--- src/rtl/odd_parity_serial_tx.sv ---
// Serial transmitter: start bit, DATA_W data bits LSB first, odd parity, stop.
// Define ODD_PARITY_TX_ERR_INJECT_EN to add inject_err, which flips one frame's parity.
module odd_parity_serial_tx #(
    parameter int DATA_W       = 4,
    parameter int CLKS_PER_BIT = 4
) (
    input  logic              clk,
    input  logic              rst,
    input  logic [DATA_W-1:0] data_in,
`ifdef ODD_PARITY_TX_ERR_INJECT_EN
    input  logic              inject_err,
`endif
    input  logic              valid,
    output logic              ready,
    output logic              tx,
    output logic              busy,
    output logic              done
);

    localparam int BW = $clog2(CLKS_PER_BIT + 1);
    localparam int CW = $clog2(DATA_W + 1);
    localparam logic [BW-1:0] BAUD_LAST = BW'(CLKS_PER_BIT - 1);
    localparam logic [CW-1:0] BIT_LAST  = CW'(DATA_W - 1);

    typedef enum logic [2:0] {
        IDLE,
        START,
        DATA,
        PARITY,
        STOP
    } state_t;

    state_t            state, state_n;
    logic [BW-1:0]     baud, baud_n;
    logic [CW-1:0]     bit_cnt, bit_n;
    logic [DATA_W-1:0] shift, shift_n;
    logic              par, par_n;
    logic              tx_n, busy_n, done_n;
    logic              accept, bit_end, par_calc;

    assign ready   = (state == IDLE) && !rst;
    assign accept  = valid && ready;
    assign bit_end = (baud == BAUD_LAST);

`ifdef ODD_PARITY_TX_ERR_INJECT_EN
    assign par_calc = ~^data_in ^ inject_err;
`else
    assign par_calc = ~^data_in;
`endif

    always_comb begin
        state_n = state;
        baud_n  = baud;
        bit_n   = bit_cnt;
        shift_n = shift;
        par_n   = par;
        done_n  = 1'b0;
        unique case (state)
            IDLE: begin
                if (accept) begin
                    state_n = START;
                    shift_n = data_in;
                    par_n   = par_calc;
                    baud_n  = '0;
                    bit_n   = '0;
                end
            end
            START: begin
                baud_n = bit_end ? '0 : baud + 1'b1;
                if (bit_end) state_n = DATA;
            end
            DATA: begin
                baud_n = bit_end ? '0 : baud + 1'b1;
                if (bit_end) begin
                    shift_n = shift >> 1;
                    if (bit_cnt == BIT_LAST) begin
                        state_n = PARITY;
                        bit_n   = '0;
                    end else begin
                        bit_n = bit_cnt + 1'b1;
                    end
                end
            end
            PARITY: begin
                baud_n = bit_end ? '0 : baud + 1'b1;
                if (bit_end) state_n = STOP;
            end
            STOP: begin
                baud_n = bit_end ? '0 : baud + 1'b1;
                if (bit_end) begin
                    state_n = IDLE;
                    done_n  = 1'b1;
                end
            end
            default: state_n = IDLE;
        endcase

        // tx is registered, so it is derived from where the FSM is heading
        tx_n = 1'b1;
        unique case (state_n)
            START:   tx_n = 1'b0;
            DATA:    tx_n = shift_n[0];
            PARITY:  tx_n = par_n;
            default: tx_n = 1'b1;
        endcase
        busy_n = (state_n != IDLE);
    end

    always_ff @(posedge clk) begin
        if (rst) begin
            state   <= IDLE;
            baud    <= '0;
            bit_cnt <= '0;
            shift   <= '0;
            par     <= 1'b0;
            tx      <= 1'b1;
            busy    <= 1'b0;
            done    <= 1'b0;
        end else begin
            state   <= state_n;
            baud    <= baud_n;
            bit_cnt <= bit_n;
            shift   <= shift_n;
            par     <= par_n;
            tx      <= tx_n;
            busy    <= busy_n;
            done    <= done_n;
        end
    end

endmodule

--- config.mk ---
export PLATFORM = ihp-sg13g2
export DESIGN_NAME = odd_parity_serial_tx
export DESIGN_NICKNAME = d
export VERILOG_FILES = /design/src/rtl/odd_parity_serial_tx.sv
export SDC_FILE = /design/constraint.sdc
export NUM_CORES = 1
export LEC_CHECK = 0
export BUFFER_PORTS_ARGS = -buffer_cell sg13g2_buf_2
export CORE_MARGIN = 20
export CORE_UTILIZATION = 40
export CTS_BUF_LIST = sg13g2_buf_16
export CTS_CLUSTER_DIAMETER = 100
export DETAILED_ROUTE_END_ITERATION = 12
export MAX_ROUTING_LAYER = Metal4
export PLACE_DENSITY = 0.62
export SETUP_SLACK_MARGIN = 0.15
export SLEW_MARGIN = 20
export SYNTH_ARGS = -nofsm -noshare
export SYNTH_HDL_FRONTEND = slang
export SYNTH_SLANG_ARGS = --single-unit
--- constraint.sdc ---
create_clock -name clk -period 3.1 [get_ports clk]
set_input_delay 0.62 -clock clk [delete_from_list [all_inputs] [get_ports clk]]
set_output_delay 0.62 -clock clk [all_outputs]
set_load 0.01 [all_outputs]
--- ihp-sg13g2_excerpts/config.mk ---
# From ihp-sg13g2/config.mk (excerpt)
# The design's config.mk overrides what is set with ?=.
export DONT_USE_CELLS += \
sg13g2_lgcp_1 \
sg13g2_sighold \
sg13g2_slgcp_1 \
sg13g2_dfrbp_2
export MIN_ROUTING_LAYER    ?= Metal2
export MAX_ROUTING_LAYER    ?= Metal5
--- ihp-sg13g2_excerpts/tech.lef ---
# From ihp-sg13g2/lef/sg13g2_tech.lef (excerpt)
LAYER Metal1
  TYPE ROUTING ;
  DIRECTION HORIZONTAL ;
  PITCH 0.42 ;
  WIDTH 0.16 ;
END Metal1
LAYER Metal2
  TYPE ROUTING ;
  DIRECTION VERTICAL ;
  PITCH 0.48 ;
  WIDTH 0.20 ;
END Metal2
LAYER Metal3
  TYPE ROUTING ;
  DIRECTION HORIZONTAL ;
  PITCH 0.42 ;
  WIDTH 0.20 ;
END Metal3
LAYER Metal4
  TYPE ROUTING ;
  DIRECTION VERTICAL ;
  PITCH 0.48 ;
  WIDTH 0.20 ;
END Metal4
LAYER Metal5
  TYPE ROUTING ;
  DIRECTION HORIZONTAL ;
  PITCH 0.42 ;
  WIDTH 0.20 ;
END Metal5
# From ihp-sg13g2/lef/sg13g2_stdcell.lef (excerpt)
SITE CoreSite
  CLASS CORE ;
  SIZE 0.48 BY 3.78 ;
END CoreSite
--- ihp-sg13g2_excerpts/setRC.tcl ---
# From ihp-sg13g2/setRC.tcl (excerpt)
# kohm/um and pF/um, for estimates until the routed wires are extracted.
set_layer_rc -layer Metal2 -resistance 2.53519E-03 -capacitance 1.69121E-04
set_layer_rc -layer Metal3 -resistance 1.54329E-03 -capacitance 1.82832E-04
set_layer_rc -layer Metal4 -resistance 6.31424E-04 -capacitance 1.66454E-04
set_layer_rc -layer Metal5 -resistance 6.84051E-04 -capacitance 8.57431E-05
set_wire_rc -signal -resistance 2.07259E-03 -capacitance 1.73072E-04
set_wire_rc -clock -resistance 2.48603E-03 -capacitance 1.44812E-04
--- ihp-sg13g2_excerpts/cells.lib ---
/* Excerpt of the cell library that the flow read, with its values unchanged. It holds, for a
   selection of cell families, the type with the most instances after synthesis of run 1. It also
   covers part of the worst setup path after synthesis of run 1. Some of that path's arcs have their
   delay table, with only the index points near the path's slews and loads. Other cells, attributes
   and tables are omitted. */
/* ihp-sg13g2/lib/sg13g2_stdcell_typ_1p20V_25C.lib */
library (sg13g2_stdcell_typ_1p20V_25C) {
  delay_model : table_lookup;
  capacitive_load_unit (1,pf);
  leakage_power_unit : "1pW";
  time_unit : "1ns";
  voltage_unit : "1V";
  input_threshold_pct_fall : 50;
  input_threshold_pct_rise : 50;
  nom_temperature : 25;
  nom_voltage : 1.2;
  output_threshold_pct_fall : 50;
  output_threshold_pct_rise : 50;
  slew_lower_threshold_pct_fall : 20;
  slew_lower_threshold_pct_rise : 20;
  slew_upper_threshold_pct_fall : 80;
  slew_upper_threshold_pct_rise : 80;
  operating_conditions (sg13g2_stdcell_typ_1p20V_25C) {
    process : 1;
    temperature : 25;
    voltage : 1.2;
  }
  lu_table_template (TIMING_DELAY_7x7ds1) {
    variable_1 : input_net_transition;
    variable_2 : total_output_net_capacitance;
  }
  cell (sg13g2_a21oi_1) {
    area : 9.072;
    cell_leakage_power : 114.477;
    pin (Y) {
      direction : "output";
      function : "!((A1*A2)+B1)";
    }
    pin (A1) {
      direction : "input";
      capacitance : 0.00301392;
    }
    pin (A2) {
      direction : "input";
      capacitance : 0.00304949;
    }
    pin (B1) {
      direction : "input";
      capacitance : 0.00287829;
    }
  }
  cell (sg13g2_buf_4) {
    area : 14.5152;
    pin (X) {
      direction : "output";
      function : "A";
      timing () {
        related_pin : "A";
        timing_sense : positive_unate;
        timing_type : combinational;
        cell_fall (TIMING_DELAY_7x7ds1) {
          index_1 ("0.0186, 0.0966, 0.174");
          index_2 ("0.001, 0.0936");
          values ( \
            "0.0624446, 0.126646", \
            "0.0998451, 0.165055", \
            "0.124525, 0.191821" \
          );
        }
      }
    }
    pin (A) {
      direction : "input";
      capacitance : 0.00370215;
    }
  }
  cell (sg13g2_dfrbpq_1) {
    area : 48.9888;
    cell_leakage_power : 510.516;
    pin (Q) {
      direction : "output";
      function : "IQ";
    }
    pin (CLK) {
      direction : "input";
      capacitance : 0.00276968;
    }
    pin (D) {
      direction : "input";
      capacitance : 0.00141962;
    }
    pin (RESET_B) {
      direction : "input";
      capacitance : 0.00508666;
    }
    ff (IQ,IQN) {
      clear : "RESET_B'";
      clocked_on : "CLK";
      next_state : "D";
    }
  }
  cell (sg13g2_nand2_1) {
    area : 7.2576;
    cell_leakage_power : 81.2456;
    pin (Y) {
      direction : "output";
      function : "!(A*B)";
    }
    pin (A) {
      direction : "input";
      capacitance : 0.00288593;
    }
    pin (B) {
      direction : "input";
      capacitance : 0.00297812;
    }
  }
  cell (sg13g2_nor2_1) {
    area : 7.2576;
    cell_leakage_power : 82.9235;
    pin (Y) {
      direction : "output";
      function : "!(A+B)";
    }
    pin (A) {
      direction : "input";
      capacitance : 0.00304068;
    }
    pin (B) {
      direction : "input";
      capacitance : 0.00291906;
    }
  }
  cell (sg13g2_nor4_2) {
    area : 21.7728;
    pin (Y) {
      direction : "output";
      function : "!(A+B+C+D)";
      timing () {
        related_pin : "D";
        timing_sense : negative_unate;
        timing_type : combinational;
        cell_rise (TIMING_DELAY_7x7ds1) {
          index_1 ("0.0186, 0.0966, 0.174");
          index_2 ("0.001, 0.0468");
          values ( \
            "0.0622659, 0.339914", \
            "0.0865372, 0.365531", \
            "0.10441, 0.392836" \
          );
        }
      }
    }
    pin (A) {
      direction : "input";
      capacitance : 0.00575888;
    }
    pin (B) {
      direction : "input";
      capacitance : 0.00571716;
    }
    pin (C) {
      direction : "input";
      capacitance : 0.00567206;
    }
    pin (D) {
      direction : "input";
      capacitance : 0.00553397;
    }
  }
  cell (sg13g2_o21ai_1) {
    area : 9.072;
    cell_leakage_power : 126.64;
    pin (Y) {
      direction : "output";
      function : "!((A1+A2)*B1)";
    }
    pin (A1) {
      direction : "input";
      capacitance : 0.00337155;
    }
    pin (A2) {
      direction : "input";
      capacitance : 0.0033406;
    }
    pin (B1) {
      direction : "input";
      capacitance : 0.00320963;
    }
  }
}
# --- Cells and area after synthesis of run 1, for the excerpt's cell types ---
synth_cell_usage:
  columns: ["lib_cell", "count", "area_um2"]
  rows:
  - ["dfrbpq_1", 17, 832.8]
  - ["a21oi_1", 12, 108.9]
  - ["nand2_1", 11, 79.8]
  - ["nor2_1", 8, 58.1]
  - ["o21ai_1", 4, 36.3]
  - ["buf_4", 2, 29.0]
  - ["nor4_2", 1, 21.8]
  - ["types not in the excerpt (19)", 44, 504.3]
  - ["total", 99, 1670.9]

# --- Slew, load and delay along the worst setup path after synthesis of run 1 ---
# Ideal clock, no wire load.
synth_launch:
  kind: "input to output"
  input_arrival_ns: 0.6200
synth_arcs:
  columns: ["lib_cell", "pins", "edges", "input_slew_ns", "fanout", "load_cap_pF", "cell_delay_ns"]
  rows:
  - ["buf_4", "A -> X", "fall -> fall", 0.0000, 9, 0.0301, 0.0736]
  - ["nor4_2", "D -> Y", "fall -> rise", 0.0370, 3, 0.0157, 0.1571]
synth_capture:
  t_arrival_ns: 0.8508
  t_required_ns: 2.4800
  slack_ns: 1.6292

==> impl_metrics.env, run 1 <==
export IMPL_outcome="completed"
export IMPL_max_clock_path_buffers=2
export IMPL_die_y_um=105
export IMPL_wl_per_cell_um=18.8
export IMPL_crit_path_end_kind="output pin"
export IMPL_ctsHoldBuffers=0
export IMPL_coreArea_um2=3890
export IMPL_dpl_cell_area_um2=1830
export IMPL_power_density_nw_per_um2=315
export IMPL_netlist_area_leader_share_pct=49.8
export IMPL_grtUsageTotal_pct=5.13
export IMPL_totalNegativeSetupSlack_ns=0
export IMPL_floorplan_die_area_um2=10900
export IMPL_arrival_time_worst_endpoint_ns=0.96
export IMPL_global_route_wire_length_before_repair_um=4290
export IMPL_cts_tree="done"
export IMPL_crit_path_start_kind="primary input"
export IMPL_vias=721
export IMPL_hold_path_class="reg2reg"
export IMPL_row_count=16
export IMPL_design_area_um2=2070
export IMPL_cts_num_sinks=17
export IMPL_cts_max_level=2
export IMPL_die_span_in_x_um=105
export IMPL_antenna_found_initial=0
export IMPL_finalWeightedCongestion=0.611
export IMPL_post_route_min_period_ns=1.58
export IMPL_drt_wl_total_um=2500
export IMPL_final_max_slew_viol_count=0
export IMPL_yosys_register_bits=17
export IMPL_syn_instance_count=99
export IMPL_min_from="baud[2]"
export IMPL_fillerInstances=229
export IMPL_drtAntennaViolNets=0
export IMPL_yosysSeqAreaShare_pct=49.8
export IMPL_postCtsResizedCells=0
export IMPL_synth_cell_area_um2=1670
export IMPL_drv_fanout=0
export IMPL_totalPowerFinal_mw=0.653
export IMPL_most_common_library_cells_after_synthesis="17 x sg13g2_dfrbpq_1, 12 x sg13g2_a21oi_1, 11 x sg13g2_nand2_1"
export IMPL_post_dp_hpwl_um=1960
export IMPL_post_synth_cell_area_avg_um2=16.9
export IMPL_timing_max_cap_violations=0
export IMPL_drt_pass1_iterations=4
export IMPL_reg2reg_depth=7
export IMPL_grt_setup_unrepaired="no"
export IMPL_clk_pin_slew_worst_paths_ns=0.02
export IMPL_post_route_drc_count=0
export IMPL_yosys_cell_count_top_type="sg13g2_dfrbpq_1"
export IMPL_crit_reg2reg_capture="tx"
export IMPL_least_margin_pin_slew_ns=0.286
export IMPL_yosys_warnings=1
export IMPL_worst_setup_path_type="in2out"
export IMPL_synth_area_leaders="sg13g2_dfrbpq_1 50%, sg13g2_a21oi_1 6.5%, sg13g2_nand2_1 4.8%, sg13g2_a221oi_1 3.5%, sg13g2_nor2_1 3.5%"
export IMPL_final_period_utilization_pct=51.1
export IMPL_holdWs_ns=0.277
export IMPL_grt_start_max_net_pins=9
export IMPL_timing_final_hold_violations=0
export IMPL_cell_at_the_root_of_the_clock_tree="sg13g2_buf_16"
export IMPL_tapCellCount=0
export IMPL_layout_skew_ns=0.00103
export IMPL_layout_cells_non_filler=133
export IMPL_register_area_um2=833
export IMPL_synth_top_area_cell="sg13g2_dfrbpq_1"
export IMPL_slew_limit_headroom_pct=88.6
export IMPL_ff2ff_setup_slack_ns=1.80
export IMPL_post_cts_setup_buffer_count=0
export IMPL_layout_area_overhead_vs_synth_pct=24.1
export IMPL_portBuffers=10
export IMPL_crit_required_ns=2.48
export IMPL_vias_per_instance=5.42
export IMPL_multiInputGateArea_um2=731
export IMPL_power_leakage_nw=123
export IMPL_setup_violations_final=0
export IMPL_dr_first_iter_drc_count=29
export IMPL_power_ir_vdd_worst_v=0.00218
export IMPL_grt_pass1_vias=745
export IMPL_clock_latency_ns=0.13
export IMPL_floorplan_io_pins=11
export IMPL_fin_nets=139
export IMPL_drive_gt1_share_pct=15.8
export IMPL_numPlacedInstances=125
export IMPL_synth_cell_types=26
export IMPL_grt_ovfl_total=0
export IMPL_min_delay_worst_endpoint="baud[2]"
export IMPL_ys_flop_type="sg13g2_dfrbpq_1"
export IMPL_number_of_cts_inserted_buffers=5
export IMPL_worstHoldPathCells=2
export IMPL_max_clock_freq_mhz=631
export IMPL_initial_core_util_pct=43.0
export IMPL_critical_path_peak_fanout=5
export IMPL_insertedDiodeCount=0
export IMPL_worst_r2r_startpoint="baud[0]"
## kinds of logic after synthesis
family,count (synthesis),share of synthesized area (%)
AOI/OAI and AO/OA,25,15.5
and+or+nand+nor,44,24.5
other,1,0.434
buffers and inverters,8,5.97
muxes,1,1.09
DFF,17,49.8
xor gates and xnor gates,3,2.61
## per-stage QoR
step	util (%)	setup slack (ns)
CTS	53.3	1.51
global placement	47.1	1.52
finish	53.3	1.52
floorplan	-	1.63
global route	53.3	1.47
detailed placement	47.1	1.51
## how the worst max path moves through the flow
stage / startpoint / end / slack (ns) / cells past startpoint
global placement: rst / ready / 1.52 / 3
CTS: rst / ready / 1.51 / 3
detailed placement: rst / ready / 1.51 / 3
finish: rst / ready / 1.52 / 3
floorplan: rst / ready / 1.63 / 2
global route: rst / ready / 1.47 / 3
## state kept, by name, indices dropped and copies added (netlist names)
signal / flops
tx: 1
bit_cnt: 3
shift: 4
state: 3
busy: 1
done: 1
baud: 3
par: 1
## cell usage in the layout, fill, tap and decap left out, types with 3 or more instances in the layout
| cell type | instances |
|---|---|
| sg13g2_dfrbpq_1 | 17 |
| sg13g2_tiehi | 17 |
| sg13g2_a21oi_1 | 12 |
| sg13g2_nand2_1 | 11 |
| sg13g2_buf_2 | 10 |
| sg13g2_nor2_1 | 8 |
| sg13g2_inv_1 | 6 |
| sg13g2_nor2b_1 | 6 |
| sg13g2_buf_16 | 5 |
| sg13g2_buf_1 | 5 |
| sg13g2_o21ai_1 | 4 |
| sg13g2_a22oi_1 | 4 |
| sg13g2_a221oi_1 | 4 |
| sg13g2_nand2b_1 | 4 |
| sg13g2_xnor2_1 | 3 |
| sg13g2_nor3_1 | 3 |
## worst max-delay path, cell delays in order
cell and delay [ns]:
sg13g2_buf_2 0.08, sg13g2_nor4_2 0.13, sg13g2_buf_2 0.13
## area by class of cell
| type | instances | area share (%) |
|---|---|---|
| Clock buffer | 5 | 10.9 |
| Clock inverter | 3 | 0.787 |
| Inverter | 3 | 0.787 |
| Multi-Input combinational cell | 73 | 35.3 |
| Sequential cell | 17 | 40.2 |
| Tie cell | 17 | 5.95 |
| Timing Repair Buffer | 15 | 6.12 |
## report_power, final
group | switching (mW) | internal, mW
clock network | 0.0770 | 0.237
registers | 0.00320 | 0.305
logic | 0.0170 | 0.0131
total | 0.0972 | 0.556
## layer usage
metal   track usage [%]  wire length [um]
Metal3             5.56              1130
Metal4                0                18
Metal2             9.68              1360
Metal5                -                 0
Note: power is estimated with default switching activity, not from simulation.
==> run 2: changes to the inputs <==
==> constraint.sdc (replaced) <==
create_clock -name clk -period 1.5 [get_ports clk]
set_input_delay 0.3 -clock clk [delete_from_list [all_inputs] [get_ports clk]]
set_output_delay 0.3 -clock clk [all_outputs]
set_load 0.01 [all_outputs]
==> run 2 against run 1 <==
Non-clock buffer count unchanged. Routed wire length up 4.4%. Global-route usage up 0.15 points. Final area unchanged. Final cell count unchanged. Sequential power up 110%. Via count down 0.55%. Flip-flop and latch count unchanged.
==> impl_metrics.env, run 2 (synthesis gave the netlist of run 1 again) <==
export IMPL_ff2ff_setup_slack_ns=0.34
export IMPL_drtAntennaViolNets=0
export IMPL_vias_per_instance=5.39
export IMPL_dr_first_iter_drc_count=57
export IMPL_antenna_found_initial=0
export IMPL_max_clock_freq_mhz=865
export IMPL_post_route_min_period_ns=1.16
export IMPL_post_route_drc_count=0
export IMPL_portBuffers=10
export IMPL_power_leakage_nw=128
export IMPL_totalPowerFinal_mw=1.35
export IMPL_worst_r2r_startpoint="baud[0]"
export IMPL_crit_path_end_kind="flop"
export IMPL_cts_num_sinks=17
export IMPL_grt_setup_unrepaired="no"
export IMPL_layout_skew_ns=0.000758
export IMPL_reg2reg_depth=6
export IMPL_cell_at_the_root_of_the_clock_tree="sg13g2_buf_16"
export IMPL_drt_wl_total_um=2610
export IMPL_cts_max_level=2
export IMPL_post_dp_hpwl_um=2000
export IMPL_clock_latency_ns=0.13
export IMPL_crit_path_end="tx"
export IMPL_ctsHoldBuffers=0
export IMPL_crit_required_ns=1.50
export IMPL_finalWeightedCongestion=0.609
export IMPL_initial_core_util_pct=43.0
export IMPL_drv_fanout=0
export IMPL_tapCellCount=0
export IMPL_drt_pass1_iterations=4
export IMPL_global_route_wire_length_before_repair_um=4510
export IMPL_slew_limit_headroom_pct=87.9
export IMPL_max_clock_path_buffers=2
export IMPL_power_density_nw_per_um2=649
export IMPL_arrival_time_worst_endpoint_ns=1.16
export IMPL_timing_max_cap_violations=0
export IMPL_grtUsageTotal_pct=5.28
export IMPL_crit_path_start_kind="flop"
export IMPL_largest_register_ffs=4
export IMPL_layout_area_overhead_vs_synth_pct=24.1
export IMPL_fin_nets=139
export IMPL_floorplan_die_area_um2=10900
export IMPL_crit_reg2reg_capture="tx"
export IMPL_power_ir_vdd_worst_v=0.00410
export IMPL_clk_pin_slew_worst_paths_ns=0.02
export IMPL_coreArea_um2=3890
export IMPL_die_y_um=105
export IMPL_cts_tree="done"
export IMPL_insertedDiodeCount=0
export IMPL_drive_gt1_share_pct=15.8
export IMPL_floorplan_io_pins=11
export IMPL_final_max_slew_viol_count=0
export IMPL_vias=717
export IMPL_least_margin_pin_slew_ns=0.303
export IMPL_critical_path_peak_fanout=8
export IMPL_final_period_utilization_pct=77.1
export IMPL_outcome="completed"
export IMPL_regMostFlops="shift"
export IMPL_commonest_cells_after_routing_fill_and_taps_aside="17 x sg13g2_dfrbpq_1, 17 x sg13g2_tiehi, 12 x sg13g2_a21oi_1, 11 x sg13g2_nand2_1, 10 x sg13g2_buf_2"
export IMPL_row_count=16
export IMPL_grt_ovfl_total=0
export IMPL_hold_path_class="reg2reg"
export IMPL_totalNegativeSetupSlack_ns=0
export IMPL_die_span_in_x_um=105
export IMPL_grt_start_max_net_pins=9
export IMPL_setup_violations_final=0
export IMPL_cp_startpoint="baud[0]"
export IMPL_post_cts_setup_buffer_count=0
export IMPL_grt_pass1_vias=746
export IMPL_layout_core_utilization_pct=53.3
export IMPL_postCtsResizedCells=0
export IMPL_number_of_cts_inserted_buffers=5
export IMPL_wl_per_cell_um=19.6
export IMPL_worst_setup_path_type="reg2reg"
export IMPL_timing_final_hold_violations=0
==> run 2: critical path, cell delays in order (launching register included) <==
cell and delay [ns]:
sg13g2_dfrbpq_1 0.21, sg13g2_nand3b_1 0.14, sg13g2_buf_1 0.17, sg13g2_or3_2 0.19, sg13g2_a21o_1 0.14, sg13g2_nand2b_1 0.09
sg13g2_a22oi_1 0.08
==> run 2: area by class of cell <==
type / count / area [um2]
Timing Repair Buffer: 15 / 127
Tie cell: 17 / 123
Inverter: 3 / 16.3
Clock inverter: 3 / 16.3
Sequential cell: 17 / 833
Clock buffer: 5 / 227
Multi-Input combinational cell: 73 / 731
Fill cell: 210 / 1820
==> run 2: worst min path at each step <==
| stage | depth (start not counted) | end | startpoint | slack (ns) |
|---|---|---|---|---|
| finish | 2 | bit_cnt[2] | bit_cnt[2] | 0.28 |
| detailed placement | 2 | baud[2] | baud[2] | 0.27 |
| CTS | 2 | bit_cnt[2] | bit_cnt[2] | 0.28 |
| global route | 2 | bit_cnt[2] | bit_cnt[2] | 0.30 |
| global placement | 2 | baud[2] | baud[2] | 0.27 |
| floorplan | 2 | bit_cnt[2] | bit_cnt[2] | 0.25 |
==> run 2: where the power goes <==
part,internal (mW),total [mW],switching (mW)
clock,0.490,0.645,0.155
sequential,0.631,0.638,0.00676
combinational,0.0271,0.0632,0.0362
==> run 2: per-layer routing <==
metal	wire length [um]	global-route usage [%]	up-vias	part of all wire, %
Metal2	1430	10.2	299	55
Metal5	0	-	-	0
Metal1	-	-	408	-
Metal3	1140	5.56	10	44
Metal4	42	0	0	1.6
==> run 2: metrics by stage <==
stage | worst slack [ns] | hold slack, ns | instances | area, um2
after floorplan | 0.360 | 0.255 | 115 | 1790
after global placement | 0.359 | 0.270 | 125 | 1830
after detailed placement | 0.304 | 0.272 | 125 | 1830
after CTS | 0.337 | 0.280 | 133 | 2070
after global routing | 0.274 | 0.301 | 133 | 2070
final | 0.344 | 0.275 | 133 | 2070
==> run 3: changes to the inputs <==
--- a/config.mk
+++ b/config.mk
@@ -5,6 +5,7 @@
 export SDC_FILE = /design/constraint.sdc
 export NUM_CORES = 1
 export LEC_CHECK = 0
+export ABC_AREA = 1
 export BUFFER_PORTS_ARGS = -buffer_cell sg13g2_buf_2
 export CORE_MARGIN = 20
 export CORE_UTILIZATION = 40
@@ -12,7 +13,7 @@
 export CTS_CLUSTER_DIAMETER = 100
 export DETAILED_ROUTE_END_ITERATION = 12
 export MAX_ROUTING_LAYER = Metal4
-export PLACE_DENSITY = 0.62
+export PLACE_DENSITY = 0.65
 export SETUP_SLACK_MARGIN = 0.15
 export SLEW_MARGIN = 20
 export SYNTH_ARGS = -nofsm -noshare
==> constraint.sdc (replaced) <==
create_clock -name clk -period 1 [get_ports clk]
set_input_delay 0.2 -clock clk [delete_from_list [all_inputs] [get_ports clk]]
set_output_delay 0.2 -clock clk [all_outputs]
set_load 0.01 [all_outputs]
==> run 3 against run 2 <==
Sequential share of layout area shrank 3.1 points. Count of clock-buffer cells in the layout stayed put. Combinational power is 120% higher. Sequential power grew 51%. Core utilization rose by 6.6 points. Routed wire length grew 7.2%. Critical path type is now reg2out. Largest cell class unchanged.
==> impl_metrics.env, run 3 <==
export IMPL_final_max_slew_viol_count=0
export IMPL_number_of_cts_inserted_buffers=5
export IMPL_yosys_cell_count_top_type="sg13g2_nand2_1"
export IMPL_largest_register_ffs=4
export IMPL_tapCellCount=0
export IMPL_initial_core_util_pct=42.4
export IMPL_timing_final_hold_violations=0
export IMPL_synth_cell_area_um2=1610
export IMPL_grt_metal2_usage_pct=10.4
export IMPL_ys_flop_type="sg13g2_dfrbpq_1"
export IMPL_p_int_mw=1.75
export IMPL_die_y_um=103
export IMPL_share_clk_of_total_power_pct=47.1
export IMPL_clock_latency_ns=0.13
export IMPL_register_share_of_total_power_pct=46.3
export IMPL_row_count=16
export IMPL_power_ir_vdd_worst_v=0.0145
export IMPL_synth_top_area_cell="sg13g2_dfrbpq_1"
export IMPL_yosysSeqAreaShare_pct=51.7
export IMPL_yosys_warnings=1
export IMPL_dr_first_iter_drc_count=34
export IMPL_finalWeightedCongestion=0.604
export IMPL_setup_violations_final=0
export IMPL_antenna_found_initial=0
export IMPL_drv_fanout=0
export IMPL_power_density_nw_per_um2=914
export IMPL_fin_nets=168
export IMPL_cts_tree="done"
export IMPL_drtAntennaViolNets=0
export IMPL_pwr_share_comb_pct=6.7
export IMPL_timing_max_cap_violations=0
export IMPL_place_ws_ns=-0.0248
export IMPL_grt_setup_unrepaired="yes"
export IMPL_total_switching_power_mw=0.333
export IMPL_globalRoutemetal4Util_pct=0
export IMPL_layout_skew_ns=0.00186
export IMPL_post_synth_cell_area_avg_um2=14.9
export IMPL_grtUsageTotal_pct=5.49
export IMPL_layout_commonest_cell="sg13g2_tiehi"
export IMPL_netlist_area_leader_share_pct=51.7
export IMPL_vias=805
export IMPL_layout_area_overhead_vs_synth_pct=41.3
export IMPL_portBuffers=10
export IMPL_floorplan_io_pins=11
export IMPL_drt_pass1_iterations=4
export IMPL_register_area_um2=844
export IMPL_grt_start_max_net_pins=9
export IMPL_least_margin_pin_slew_ns=0.166
export IMPL_arrival_time_worst_endpoint_ns=0.73
export IMPL_post_route_drc_count=0
export IMPL_drt_wl_total_um=2800
export IMPL_crit_path_start_kind="flop"
export IMPL_cts_max_level=2
export IMPL_cell_at_the_root_of_the_clock_tree="sg13g2_buf_16"
export IMPL_post_dp_hpwl_um=2070
export IMPL_die_span_in_x_um=103
export IMPL_yosys_register_bits=17
export IMPL_insertedDiodeCount=0
export IMPL_max_clock_path_buffers=2
export IMPL_max_clock_freq_mhz=1080
export IMPL_fin_ws_ns=0.0736
export IMPL_metal3_usage_pct=5.88
export IMPL_commonest_cells_after_routing_fill_and_taps_aside="17 x sg13g2_tiehi, 16 x sg13g2_nand2_1, 16 x sg13g2_buf_1, 13 x sg13g2_buf_2"
export IMPL_floorplan_die_area_um2=10700
export IMPL_hold_path_class="reg2reg"
export IMPL_wl_per_cell_um=17.3
export IMPL_syn_instance_count=108
export IMPL_final_period_utilization_pct=92.6
export IMPL_crit_path_end_kind="output pin"
export IMPL_global_route_wire_length_before_repair_um=4530
export IMPL_swShare_pct=16.0
export IMPL_critical_path_peak_fanout=4
export IMPL_ctsHoldBuffers=0
export IMPL_slew_limit_headroom_pct=93.4
export IMPL_most_common_library_cells_after_synthesis="19 x sg13g2_nand2_1, 17 x sg13g2_dfrbpq_1, 14 x sg13g2_nor2_1"
export IMPL_outcome="completed"
export IMPL_post_route_min_period_ns=0.926
export IMPL_drive_gt1_share_pct=29.0
export IMPL_grt_pass1_vias=812
export IMPL_synth_area_leaders="sg13g2_dfrbpq_1 52%, sg13g2_nand2_1 8.6%, sg13g2_nor2_1 6.3%, sg13g2_a21oi_1 4.5%, sg13g2_nand3_1 3.9%"
export IMPL_global_route_peak_usage_layer="Metal2"
export IMPL_holdWs_ns=0.280
export IMPL_grt_ovfl_total=0
export IMPL_fillerInstances=211
export IMPL_cts_num_sinks=17
export IMPL_regMostFlops="shift"
export IMPL_crit_required_ns=0.80
export IMPL_totalNegativeSetupSlack_ns=0
export IMPL_power_leakage_nw=109
export IMPL_clk_pin_slew_worst_paths_ns=0.02
export IMPL_synth_cell_types=21
export IMPL_coreArea_um2=3800
export IMPL_vias_per_instance=4.97
export IMPL_worst_setup_path_type="reg2out"
export IMPL_multiInputGateArea_um2=713
[run 3: cell count changes after synthesis, sizes merged, moves of 2 or more]
cell    previous run  this run
xor2               0         2
nand3b             2         0
inv                3        12
a21oi             12         8
nand3              2         7
nor2               9        19
nor3               4         2
nand2b             5         1
a221oi             4         0
buf                5         1
nand2             11        21
or3                2         0
nor2b              6         3
[run 3: final timing paths]
kind         startpoint          to  slack (ns)  cells past startpoint
max reg2reg    state[1]  bit_cnt[2]        0.08                      7
max            state[1]       ready        0.07                      5
min reg2reg     baud[2]     baud[2]        0.28                      2
min             baud[2]     baud[2]        0.28                      2
[run 3: power by group through the flow]
stage	registers (mW)	logic [mW]	clock network [mW]
final	0.962	0.139	0.979
after global routing	0.964	0.155	1.02
after CTS	0.962	0.129	0.994
after detailed placement	0.966	0.115	0
after global placement	0.965	0.113	0
after floorplan	0.965	0.0762	0
[run 3: metrics by stage]
step	util [%]	std cells	total power, mW	instance area [um2]
3_5_place_dp	49.0	140	1.08	1870
3_3_place_gp	49.0	140	1.08	1870
6_report	59.9	162	2.08	2280
2_1_floorplan	-	124	1.04	1730
5_1_grt	59.9	162	2.14	2280
4_1_cts	58.7	160	2.09	2230
[run 3: repair_timing]
action,in CTS,in global routing
setup buffers,12,2
resized for setup,11,6
pin swaps,9,14
endpoints found under the hold margin,0,0
setup endpoints to repair,15,15
[run 3: logic make-up after synthesis]
logic type,count (synthesis),share of synthesized area (%)
AND/OR/NAND/NOR,56,28.7
other,1,0.450
flip-flops,17,51.7
AO/OA/AOI/OAI,16,9.34
XOR/XNOR,5,4.50
buffers and inverters,13,5.29
[run 3: routing by layer]
metal,wire length (um),share of wire (%),vias up
Metal5,0,0,-
Metal4,83,3.0,0
Metal3,1120,40,20
Metal2,1590,57,336
Metal1,-,-,449
[run 3: worst max-delay path, stage by stage (launching register included)]
cell and delay [ns]:
sg13g2_dfrbpq_2 0.19, sg13g2_nor2_2 0.08, sg13g2_buf_1 0.09, sg13g2_nand2_1 0.08, sg13g2_nor2_1 0.06, sg13g2_buf_2 0.09
[run 3: layout make-up]
cell class,count,share of cell area [%]
clock buffer,5,9.96
multi-input combinational,77,31.3
sequential,17,37.1
timing repair buffer,31,12.0
inverter,12,3.59
tie,17,5.42
clock inverter,3,0.717
